<file path="config.mk">
export PLATFORM = asap7
export DESIGN_NAME = gbc_gamepak_phy_target
export DESIGN_NICKNAME = d
export VERILOG_FILES = /design/src/rtl/gbc_gamepak_phy_target.sv
export SDC_FILE = /design/constraint.sdc
export NUM_CORES = 1
export LEC_CHECK = 0
export BUFFER_PORTS_ARGS = -buffer_cell BUFx2_ASAP7_75t_R
export CELL_PAD_IN_SITES_DETAIL_PLACEMENT = 1
export CELL_PAD_IN_SITES_GLOBAL_PLACEMENT = 2
export CORE_ASPECT_RATIO = 1.75
export CORE_MARGIN = 1.2
export CORE_UTILIZATION = 38
export CORNER = BC
export CTS_CLUSTER_SIZE = 10
export DETAILED_ROUTE_END_ITERATION = 10
export GPL_TIMING_DRIVEN = 0
export PLACE_DENSITY_LB_ADDON = 0.1
export SYNTH_ARGS = -nofsm -noshare
export SYNTH_HDL_FRONTEND = slang
export SYNTH_SLANG_ARGS = --single-unit
</file>
<file path="constraint.sdc">
# times in ps, capacitances in fF
create_clock -name Clk -period 350 [get_ports Clk]
set_clock_uncertainty 5 [all_clocks]
set_input_delay 70 -clock Clk [delete_from_list [all_inputs] [get_ports Clk]]
set_output_delay 70 -clock Clk [all_outputs]
set_load 2 [all_outputs]
</file>
<file path="src/rtl/gbc_gamepak_phy_target.sv">
// gbc_gamepak_phy_target: Wishbone classic target producing Game Boy cartridge pin timing.
// Define GBC_PAK_PHI_EN to generate PakPhi and align each pin cycle to PHI-low.
module gbc_gamepak_phy_target #(
   parameter int SetupTicks     = 20,
   parameter int StrobeTicks    = 100,
   parameter int HoldTicks      = 20,
   parameter int ResetHoldTicks = 1000,
   parameter int PhiHalfTicks   = 100
) (
   input  logic        Clk,
   input  logic        Reset,
   input  logic        WbCyc,
   input  logic        WbStb,
   input  logic        WbWe,
   input  logic [15:0] WbAdr,
   input  logic [7:0]  WbDatI,
   output logic [7:0]  WbDatO,
   output logic        WbAck,
   output logic        WbStall,
   output logic [15:0] PakAddr,
   output logic [7:0]  PakDOut,
   output logic        PakDOE,
   input  logic [7:0]  PakDIn,
   output logic        PakRdN,
   output logic        PakWrN,
   output logic        PakCsN,
   output logic        PakResetN,
   output logic        PakPhi
);
   localparam int CW = 10;

   if (SetupTicks < 1 || SetupTicks > 255 || StrobeTicks < 1 || StrobeTicks > 1023 ||
       HoldTicks < 1 || HoldTicks > 255 || ResetHoldTicks < 1 || ResetHoldTicks > 65535 ||
       PhiHalfTicks < 1) begin : g_bad_param
      $error("gbc_gamepak_phy_target: tick parameter out of range");
   end

   typedef enum logic [2:0] {IDLE, SETUP, STROBE, HOLD, ACK, FAST} state_t;

   state_t         state, state_nxt;
   logic [CW-1:0]  cnt, cnt_nxt;
   logic [15:0]    rst_cnt;
   logic [15:0]    addr;
   logic [7:0]     wdat, rdat;
   logic           we, abort, req, accept, fast, pin, phi_wait;

   assign req     = WbCyc & WbStb;
   assign fast    = WbAdr[15:14] == 2'b11;
   assign WbStall = !Reset && (state != IDLE || !PakResetN || phi_wait);
   assign accept  = req && !WbStall && PakResetN;
   assign pin     = state == SETUP || state == STROBE || state == HOLD;

   always_comb begin
      state_nxt = state;
      cnt_nxt   = cnt;
      case (state)
         IDLE: if (accept) begin
            state_nxt = fast ? FAST : SETUP;
            cnt_nxt   = CW'(SetupTicks - 1);
         end
         SETUP: if (cnt == '0) begin
            state_nxt = STROBE;
            cnt_nxt   = CW'(StrobeTicks - 1);
         end else cnt_nxt = cnt - 1'b1;
         STROBE: if (cnt == '0) begin
            state_nxt = HOLD;
            cnt_nxt   = CW'(HoldTicks - 1);
         end else cnt_nxt = cnt - 1'b1;
         HOLD: if (cnt == '0) begin
            state_nxt = ACK;
            cnt_nxt   = '0;
         end else cnt_nxt = cnt - 1'b1;
         default: begin
            state_nxt = IDLE;
            cnt_nxt   = '0;
         end
      endcase
   end

   always_ff @(posedge Clk) begin
      if (Reset) begin
         state     <= IDLE;
         cnt       <= '0;
         rst_cnt   <= '0;
         PakResetN <= 1'b0;
         addr      <= '0;
         wdat      <= '0;
         rdat      <= 8'hFF;
         we        <= 1'b0;
         abort     <= 1'b0;
      end else begin
         state <= state_nxt;
         cnt   <= cnt_nxt;
         if (!PakResetN) begin
            rst_cnt   <= rst_cnt + 1'b1;
            PakResetN <= rst_cnt == 16'(ResetHoldTicks - 1);
         end
         // Out-of-range accesses leave the address and data pins untouched.
         if (accept) begin
            we    <= WbWe;
            abort <= 1'b0;
            if (!fast) begin
               addr <= WbAdr;
               wdat <= WbDatI;
            end
         end else if (!req) abort <= 1'b1;
         if (state == STROBE && cnt == '0) rdat <= PakDIn;
      end
   end

   assign PakAddr = addr;
   assign PakDOut = wdat;
   assign PakDOE  = we && pin;
   assign PakCsN  = !(pin && addr[15:13] == 3'b101);
   assign PakRdN  = !(!we && (state == SETUP || state == STROBE));
   assign PakWrN  = !(we && state == STROBE);
   assign WbAck   = (state == ACK || state == FAST) && !abort;
   assign WbDatO  = (state == ACK && !we) ? rdat : 8'hFF;

`ifdef GBC_PAK_PHI_EN
   localparam int PW = $clog2(PhiHalfTicks + 1);
   logic [PW-1:0] phi_cnt;
   // Also wait when PHI is about to rise so SETUP always begins in PHI-low.
   assign phi_wait = PakPhi || phi_cnt == PW'(PhiHalfTicks - 1);
   always_ff @(posedge Clk) begin
      if (Reset || !PakResetN) begin
         phi_cnt <= '0;
         PakPhi  <= 1'b0;
      end else if (phi_cnt == PW'(PhiHalfTicks - 1)) begin
         phi_cnt <= '0;
         PakPhi  <= !PakPhi;
      end else phi_cnt <= phi_cnt + 1'b1;
   end
`else
   assign phi_wait = 1'b0;
   assign PakPhi   = 1'b0;
`endif
endmodule

</file>
==> results of run 1 <==
==> final cells by class <==
type	instances	area [sq um]	area share, %
multi-input combinational	221	23.4	40.2
sequential	64	18.7	32.0
timing repair buffer	74	5.39	9.26
tap	108	3.15	5.40
buffer	25	2.76	4.73
inverter	59	2.65	4.55
clock buffer	12	1.82	3.13
clock inverter	4	0.365	0.625
tie	1	0.0437	0.0751
==> critical path, cell delays in order, from the launching register on <==
cell	delay [ps]
DFFHQNx1	45
BUFx12f	17
AND2x4	16
AND3x1	18
BUFx2	26
NAND2x1	8
BUFx2	16
==> state kept, by name, indices dropped and copies added (netlist names) <==
signal	flops
PakAddr	16
PakDOut	8
PakResetN	1
abort	1
cnt	10
rdat	8
rst_cnt	16
state	3
we	1
==> power by group through the flow <==
stage / logic [W] / clock network [W] / registers, W
finish: 0.000271 / 0.000261 / 0.000321
detailed placement: 0.000273 / 0 / 0.000332
CTS: 0.000274 / 0.000264 / 0.000321
global placement: 0.000271 / 0 / 0.000331
floorplan: 0.000235 / 0 / 0.000330
global route: 0.000284 / 0.000271 / 0.000322
==> cells in the mapped netlist, types with 4 or more instances <==
library cell	number	area, sq um
NAND2x1	33	2.89
AND4x1	6	0.612
AND5x1	4	0.467
INVx1	57	2.49
AND3x1	24	2.10
DFFHQNx1	64	18.7
OAI21x1	10	1.17
BUFx2	17	1.24
OR2x4	6	0.700
OR3x1	9	0.787
OR2x2	7	0.612
OA211x2	28	3.27
NOR2x1	8	0.700
OR4x1	29	2.96
AO21x1	10	0.875
OA21x2	8	0.816
AOI21x1	7	0.816
AND2x2	8	0.700
==> worst paths after layout <==
| path | from | endpoint | cells after the start |
|---|---|---|---|
| setup / recovery | state[0]$_SDFFE_PP0P_ | WbDatO[7] | 6 |
| setup reg to reg | rst_cnt[3]$_SDFFE_PP0N_ | rst_cnt[6]$_SDFFE_PP0N_ | 5 |
| hold reg to reg | rst_cnt[9]$_SDFFE_PP0N_ | rst_cnt[9]$_SDFFE_PP0N_ | 1 |
| hold / removal | rst_cnt[9]$_SDFFE_PP0N_ | rst_cnt[9]$_SDFFE_PP0N_ | 1 |
==> kinds of logic (layout without fill, tap and decap cells) <==
logic type / Yosys count / count (layout) / synth area share (%)
other cells: 1 / 1 / 0.0920
flops: 64 / 64 / 39.3
compound gates: 74 / 74 / 18.4
buf+inv: 84 / 174 / 11.4
simple gates: 143 / 143 / 29.5
xor+xnor: 4 / 4 / 1.35
==> layer usage <==
layer | wire [um] | global-route usage, % | share of wire [%]
M7 | 0 | 0 | 0
M6 | 0 | 0 | 0
M5 | 52 | 3.04 | 4.9
M4 | 41 | 1.73 | 3.8
M3 | 568 | 15.9 | 53
M2 | 406 | 13.9 | 38
==> per-stage QoR <==
stage,hold slack (ps),area (sq um),utilization (%),std cells
after CTS,31.7,58.3,47.8,568
final,31.6,58.3,47.8,568
after detailed placement,31.4,56.1,46.0,552
after global placement,31.3,56.1,46.0,552
after floorplan,30.0,47.5,-,370
after global routing,32.6,58.3,47.8,568
==> key figures, run 1 <==
Placed design
  – Gpl congestion: 0.518
  – IO Port Bufs: 74
  – DPL Wire Length: 846 um
  – Pre-CTS WS: 111 ps

Floorplan
  – Ports: 77
  – Core footprint: 122 sq um
  – Overall die height: 17.2 um
  – Die Area: 187 sq um
  – Die Wd: 10.9 um
  – Num rows: 54
  – Starting Density: 39.0%

Clock network
  – CTS Buf Count: 9
  – Reg clk slew, reported paths: 18 ps
  – H-tree level count: 3
  – CTS root buffer: BUFx4
  – Total setup buffers inserted after CTS: 0
  – Clock sink count: 64
  – Resized cells post-CTS: 0
  – Post-CTS Hold Fix Bufs: 0
  – Clock buffer depth: 2
  – TritonCTS clock tree: done
  – Worst-skew pair later-pin latency: 47 ps

Global routing
  – Grt ovf: 0
  – GRT Util Overall: 7.17%
  – First-pass GRT wire length: 1750 um
  – Pin count of the biggest net entering global routing: 13
  – Number of global-route vias before repair: 3645

Logic synthesis
  – Synth async-reset ratio: 0%
  – Synth cell types: 37
  – Ys flop type: DFFHQNx1
  – Mapped Cells: 370
  – Warnings from Yosys: 1
  – #FFs+latches synth: 64
  – Syn nets: 407
  – Synth Cell Area: 47.5 sq um
  – Mean post-synth cell area: 0.129 sq um
  – Sequential-to-total area share from yosys stat: 39.3%

Routing
  – Post-route DRC: 0
  – Vias per cell: 6.11
  – 1st-iter DRT viols: 124
  – First-pass DRT Iterations: 3
  – Total Routed Length: 1070 um
  – Routed length per placed instance: 1.88 um
  – Routed Antenna Nets: 0
  – DR vias: 3470

STA
  – Final hold violations: 0
  – Final WS setup: 78.9 ps
  – Setup TNS Final: 0 ps
  – Peak Freq: 3690 MHz
  – Crit share post-route: 77.5%
  – Max Slew Vio Count: 0
  – Slew Limit Headroom: 86.7%
  – Pin slew with the least headroom to its limit: 42.7 ps
  – Final setup violation count: 0
  – Post-layout minimum cycle time: 271 ps
  – RSZ-0062 raised after global routing: false

Pwr
  – Pwr Density: 14600 nW/um^2
  – Design Power: 0.000853 W
  – Peak supply drop: 0.00350 V
  – Sequential Power Share: 37.6%
  – Leakage: 39.0 nW
  – Comb pwr share: 31.8%
  – P_sw: 0.000270 W
  – Clock power frac: 30.6%
  – Sw Share: 31.6%
  – Pint: 0.000583 W

Finish
  – Commonest non-fill, non-tap cells in the layout: BUFx2, DFFHQNx1, INVx1
  – Synthesis-to-finish area growth: 22.6%
  – Fillers: 887
  – Antenna Cells: 0
  – Share of cells above drive strength 1: 40.9%
  – Commonest non-fill, non-tap cell in the layout: BUFx2
  – NumNets Final: 492

Job
  – Max-cap violations: 0

Critical path
  – CP endpoint kind: output port
  – WP data required: 275 ps
  – CP Launch Type: register
  – Worst EP arrival: 196 ps
  – R2R Setup Slk: 151 ps
  – Worst-path fanout max: 8
  – Kind of critical path: reg2out

Min path
  – Hold Path Class: reg2reg

Status
  – Result of the run: finished clean
Power figures use the tool's default switching activity.
==> run 2, diff against run 1 <==
--- a/config.mk
+++ b/config.mk
@@ -10,7 +10,7 @@
 export CELL_PAD_IN_SITES_GLOBAL_PLACEMENT = 2
 export CORE_ASPECT_RATIO = 1.75
 export CORE_MARGIN = 1.2
-export CORE_UTILIZATION = 38
+export CORE_UTILIZATION = 35
 export CORNER = BC
 export CTS_CLUSTER_SIZE = 10
 export DETAILED_ROUTE_END_ITERATION = 10
==> constraint.sdc (replaced) <==
# times in ps, capacitances in fF
create_clock -name Clk -period 250 [get_ports Clk]
set_clock_uncertainty 5 [all_clocks]
set_input_delay 50 -clock Clk [delete_from_list [all_inputs] [get_ports Clk]]
set_output_delay 50 -clock Clk [all_outputs]
set_load 2 [all_outputs]
==> key figures, run 2 (same netlist as run 1, synthesis figures left out) <==
Floorplan
  – Die Area: 200 sq um (+7.0%)
  – Overall die height: 17.8 um (+3.6%)
  – Ports: 77 (unchanged)
  – Die Wd: 11.2 um (+3.3%)
  – Starting Density: 35.9% (-3.0 points)
  – Core footprint: 132 sq um (+8.4%)
  – Num rows: 56 (+3.7%)

STA
  – Setup TNS Final: 0 ps (unchanged)
  – Pin slew with the least headroom to its limit: 43.1 ps (+0.411 ps)
  – Crit share post-route: 97.1%
  – Final hold violations: 0 (unchanged)
  – Final setup violation count: 0 (unchanged)
  – Peak Freq: 4120 MHz
  – Max Slew Vio Count: 0 (unchanged)
  – RSZ-0062 raised after global routing: false
  – Slew Limit Headroom: 86.5% (-0.13 points)
  – Post-layout minimum cycle time: 243 ps

Min path
  – Hold Path Class: in2reg

Placed design
  – Gpl congestion: 0.569 (+9.9%)
  – IO Port Bufs: 74 (unchanged)
  – DPL Wire Length: 876 um (+3.6%)

Routing
  – DR vias: 3565 (+2.7%)
  – 1st-iter DRT viols: 64 (-48%)
  – Total Routed Length: 1120 um (+4.2%)
  – First-pass DRT Iterations: 4 (+1)
  – Routed Antenna Nets: 0 (unchanged)
  – Routed length per placed instance: 1.95 um (+3.3%)
  – Vias per cell: 6.22 (+1.8%)
  – Post-route DRC: 0 (unchanged)

Finish
  – Synthesis-to-finish area growth: 22.7% (about the same)
  – NumNets Final: 494 (+0.41%)
  – Commonest non-fill, non-tap cells in the layout: BUFx2, DFFHQNx1, INVx1
  – Fillers: 885 (-0.23%)
  – Final core utilization: 44.1% (-3.7 points)
  – Share of cells above drive strength 1: 41.2% (+0.35 points)
  – Commonest non-fill, non-tap cell in the layout: BUFx2
  – Antenna Cells: 0 (unchanged)

Critical path
  – Slowest cell on crit path: DFFHQNx1
  – Kind of critical path: reg2out
  – WP data required: 195 ps (-80 ps)
  – CP most frequent cell: BUFx12f
  – Worst EP arrival: 188 ps (-8 ps)
  – CP endpoint kind: output port
  – CP top delay family: buffers and inverters
  – CP max stage delay: 45 ps (about the same)
  – Worst Path Buf+Inv: 4 (+1)
  – CP Launch Type: register
  – Cell breakdown of the critical path: BUFx12f -> AND2x4 -> AO31x2 -> INVx4 -> BUFx12f -> BUFx2
  – Worst-path fanout max: 10 (+2)

Global routing
  – M4 GRT Util: 2.72% (+0.99 points)
  – GRT Max-Usage Layer: M3
  – M2 GRT Util: 12.3% (-1.6 points)
  – Grt ovf: 0 (unchanged)
  – GRT Util Overall: 6.93% (-0.25 points)
  – M3 Use GR: 15.5% (-0.41 points)
  – Number of global-route vias before repair: 3676 (+0.85%)
  – Pin count of the biggest net entering global routing: 11 (-2)
  – First-pass GRT wire length: 1760 um (+0.40%)

Clock network
  – Reg clk slew, reported paths: 16 ps (-3 ps)
  – H-tree level count: 3 (unchanged)
  – TritonCTS clock tree: done
  – CTS Buf Count: 9 (unchanged)
  – Post-CTS Hold Fix Bufs: 0 (unchanged)
  – CTS root buffer: BUFx4
  – Clock sink count: 64 (unchanged)
  – Worst-skew pair later-pin latency: 46 ps (about the same)
  – Clock buffer depth: 2 (unchanged)

Pwr
  – Comb pwr share: 33.6% (+1.8 points)
  – Pwr Density: 19600 nW/um^2 (+34%)
  – P_sw: 0.000359 W (+33%)
  – Clock power frac: 27.1% (-3.5 points)
  – Leakage: 39.0 nW (-0.18%)
  – Sw Share: 31.4% (-0.25 points)
  – Sequential Power Share: 39.3% (+1.7 points)
  – Peak supply drop: 0.00333 V (-4.8%)
  – Pint: 0.000786 W (+35%)

Status
  – Result of the run: finished clean

Job
  – Max-cap violations: 0 (unchanged)
[run 2: layout make-up]
| cell class | instances | area (sq um) | area share (%) |
|---|---|---|---|
| repair buffers | 76 | 5.57 | 9.55 |
| plain buffers | 25 | 2.83 | 4.85 |
| well taps | 112 | 3.27 | 5.60 |
| inverters | 59 | 2.65 | 4.55 |
| multi-input cells | 221 | 23.5 | 40.3 |
| clock inverters | 1 | 0.0729 | 0.125 |
| clock buffers | 14 | 1.74 | 2.97 |
| flip-flops and latches | 64 | 18.7 | 32.0 |
| tie cells | 1 | 0.0437 | 0.0750 |
[run 2: path summary, 6_finish.rpt]
kind / slack [ps] / startpoint / cells after the start / end
worst max register to register: 45 / state[0]$_SDFFE_PP0P_ / 7 / PakAddr[8]$_SDFFE_PP0P_
worst max-delay path: 7 / state[0]$_SDFFE_PP0P_ / 6 / WbStall
worst min-delay path: 20 / WbWe / 2 / we$_SDFFE_PP0P_
worst min register to register: 32 / rst_cnt[9]$_SDFFE_PP0N_ / 1 / rst_cnt[9]$_SDFFE_PP0N_
[run 2: per-layer routing]
| metal | routed length, um | share of wire, % |
|---|---|---|
| M6 | 0 | 0 |
| M4 | 72 | 6.5 |
| M5 | 58 | 5.2 |
| M3 | 595 | 53 |
| M7 | 0 | 0 |
| M2 | 387 | 35 |
[run 2: power groups by stage]
stage / combinational (W) / clock, W / sequential [W]
after detailed placement: 0.000382 / 0 / 0.000465
after global routing: 0.000401 / 0.000328 / 0.000451
after CTS: 0.000384 / 0.000316 / 0.000450
after global placement: 0.000380 / 0 / 0.000464
after floorplan: 0.000329 / 0 / 0.000461
final: 0.000385 / 0.000310 / 0.000450
[run 2: worst reg2reg max path, stage by stage (launching register included)]
cell      delay, ps
DFFHQNx1         45
BUFx12f          17
AND2x4           17
AO31x2           21
BUFx3            17
AND3x1           25
BUFx2            26
OA211x2          25
[run 2: per-stage QoR]
| step | setup slack, ps | power [W] | hold slack, ps | instance area [sq um] | cells |
|---|---|---|---|---|---|
| 4_1_cts | 3.31 | 0.00115 | 18.2 | 58.1 | 572 |
| 3_5_place_dp | 44.1 | 0.000847 | 33.3 | 56.2 | 556 |
| 6_report | 7.27 | 0.00115 | 19.7 | 58.3 | 573 |
| 3_3_place_gp | 43.8 | 0.000844 | 30.9 | 56.2 | 556 |
| 2_1_floorplan | 60.6 | 0.000790 | 30.0 | 47.5 | 370 |
| 5_1_grt | 0.719 | 0.00118 | 17.0 | 58.3 | 573 |
[run 2: repair_timing]
action                     in CTS  in global routing
setup buffers                   1                  1
gates cloned                    0                  0
hold endpoints to repair        0                  0
resized for setup               1                  3
setup endpoints to repair       7                 10
==> run 3, diff against run 2 <==
--- a/config.mk
+++ b/config.mk
@@ -7,10 +7,10 @@
 export LEC_CHECK = 0
 export BUFFER_PORTS_ARGS = -buffer_cell BUFx2_ASAP7_75t_R
 export CELL_PAD_IN_SITES_DETAIL_PLACEMENT = 1
-export CELL_PAD_IN_SITES_GLOBAL_PLACEMENT = 2
+export CELL_PAD_IN_SITES_GLOBAL_PLACEMENT = 1
 export CORE_ASPECT_RATIO = 1.75
 export CORE_MARGIN = 1.2
-export CORE_UTILIZATION = 35
+export CORE_UTILIZATION = 43
 export CORNER = BC
 export CTS_CLUSTER_SIZE = 10
 export DETAILED_ROUTE_END_ITERATION = 10
==> key figures, run 3 (same netlist as run 1, synthesis figures left out) <==
Status
  – Result of the run: finished clean

Floorplan
  – Core footprint: 106 sq um (-20%)
  – Ports: 77 (unchanged)
  – Overall die height: 16.3 um (-8.5%)
  – Die Area: 169 sq um (-16%)
  – Num rows: 50 (-11%)
  – Starting Density: 44.7% (+8.7 points)
  – Die Wd: 10.3 um (-7.7%)

Pwr
  – Pint: 0.000849 W (+8.0%)
  – Sequential Power Share: 36.9% (-2.4 points)
  – Comb pwr share: 31.6% (-2.0 points)
  – Sw Share: 30.3% (-1.1 points)
  – Leakage: 39.6 nW (+1.6%)
  – Pwr Density: 20800 nW/um^2 (+5.8%)
  – Peak supply drop: 0.00468 V (+40%)
  – Clock power frac: 31.5% (+4.4 points)
  – P_sw: 0.000369 W (+2.5%)

Placed design
  – IO Port Bufs: 74 (unchanged)
  – Gpl congestion: 0.519 (-8.9%)
  – Cells after DPL: 544 (-2.2%)
  – DPL Wire Length: 812 um (-7.3%)

Critical path
  – Worst r2r src: state[1]$_SDFFE_PP0P_
  – Crit path from: state[1]$_SDFFE_PP0P_
  – Kind of critical path: reg2out
  – Worst EP arrival: 188 ps (about the same)
  – CP Launch Type: register
  – CP endpoint kind: output port
  – WP data required: 195 ps (about the same)
  – Worst-path fanout max: 10 (unchanged)

Global routing
  – Pin count of the biggest net entering global routing: 12 (+1)
  – Grt ovf: 0 (unchanged)
  – First-pass GRT wire length: 1670 um (-4.9%)
  – Number of global-route vias before repair: 3568 (-2.9%)
  – GRT Util Overall: 7.67% (+0.74 points)

STA
  – Post-layout minimum cycle time: 243 ps (-0.136 ps)
  – Slew Limit Headroom: 86.5% (about the same)
  – Pin slew with the least headroom to its limit: 43.1 ps (-0.0629 ps)
  – Final hold violations: 0 (unchanged)
  – Final setup violation count: 0 (unchanged)
  – Crit share post-route: 97.0% (about the same)
  – Min Hold Slack: 18.3 ps (-1.43 ps)
  – Peak Freq: 4120 MHz (about the same)
  – RSZ-0062 raised after global routing: false
  – Setup TNS Final: 0 ps (unchanged)
  – Max Slew Vio Count: 0 (unchanged)

Clock network
  – TritonCTS clock tree: done
  – Clock sink count: 64 (unchanged)
  – CTS Buf Count: 9 (unchanged)
  – Clock buffer depth: 2 (unchanged)
  – Worst-skew pair later-pin latency: 46 ps (about the same)
  – Reg clk slew, reported paths: 17 ps (about the same)
  – H-tree level count: 3 (unchanged)
  – CTS root buffer: BUFx4

Finish
  – Synthesis-to-finish area growth: 23.2%
  – Register Area: 18.7 sq um (unchanged)
  – NumNets Final: 495 (+0.20%)
  – Share of cells above drive strength 1: 41.5% (+0.25 points)
  – Commonest non-fill, non-tap cells in the layout: BUFx2, DFFHQNx1, INVx1
  – Commonest non-fill, non-tap cell in the layout: BUFx2
  – Multi-input gate area: 23.5 sq um (unchanged)
  – Fillers: 797 (-9.9%)
  – Final std cells w/o fill: 563 (-1.7%)
  – Antenna Cells: 0 (unchanged)

Routing
  – Post-route DRC: 0 (unchanged)
  – 1st-iter DRT viols: 34 (-47%)
  – Vias per cell: 6.26 (+0.55%)
  – Routed length per placed instance: 1.86 um (-4.5%)
  – Routed Antenna Nets: 0 (unchanged)
  – DR vias: 3522 (-1.2%)
  – Total Routed Length: 1050 um (-6.2%)
  – First-pass DRT Iterations: 3 (-1)

Job
  – Max-cap violations: 0 (unchanged)

Min path
  – Hold Path Class: in2reg
  – Hold wc startpoint: WbWe
==> run 3: what timing repair did <==
item                       CTS  global route
gates cloned                 0             0
setup buffers                0             3
setup endpoints to repair    8            10
hold buffers                 0             0
resized for setup            1             3
==> run 3: layer usage <==
| metal | vias to the layer above | global-route usage (%) | wire length, um |
|---|---|---|---|
| M6 | 0 | 0 | 0 |
| M7 | - | 0 | 0 |
| M3 | 136 | 16.9 | 545 |
| M1 | 1450 | - | - |
| M2 | 1884 | 14.8 | 387 |
| M4 | 52 | 2.14 | 54 |
| M5 | 0 | 3.18 | 58 |
==> run 3: final timing paths <==
kind	slack, ps	end	cells past startpoint
worst max-delay path	7	WbStall	6
worst min-delay path	18	we$_SDFFE_PP0P_	2
worst max register to register	48	PakAddr[10]$_SDFFE_PP0P_	7
worst min register to register	32	rst_cnt[9]$_SDFFE_PP0N_	1
==> run 3: layout make-up <==
type                       count  area share, %
buffer                        25           4.83
clock buffer                  14           3.71
clock inverter                 2          0.249
inverter                      59           4.53
multi-input combinational    221           40.1
sequential                    64           31.9
tap                          100           4.98
tie                            1         0.0747
timing repair buffer          77           9.66
==> run 3: metrics by stage <==
stage | power [W] | area (sq um) | worst slack, ps | util [%]
floorplan | 0.000790 | 47.5 | 60.6 | -
global placement | 0.000839 | 55.9 | 45.3 | 52.5
detailed placement | 0.000844 | 55.9 | 43.5 | 52.5
CTS | 0.00122 | 58.2 | 1.08 | 54.7
global route | 0.00125 | 58.6 | 1.12 | 55.0
finish | 0.00122 | 58.6 | 7.40 | 55.0
==> run 3: power by group through the flow <==
stage / Combinational, W / Sequential (W) / Clock [W]
final: 0.000385 / 0.000449 / 0.000383
after CTS: 0.000381 / 0.000449 / 0.000387
after global placement: 0.000376 / 0.000463 / 0
after global routing: 0.000400 / 0.000451 / 0.000399
after detailed placement: 0.000380 / 0.000464 / 0
after floorplan: 0.000329 / 0.000461 / 0
==> run 3: critical path, stage by stage (launching register included) <==
cell      delay [ps]
DFFHQNx1          40
BUFx10            20
AND2x4            17
AO31x2            21
INVx4              7
BUFx12f           14
BUFx2             17
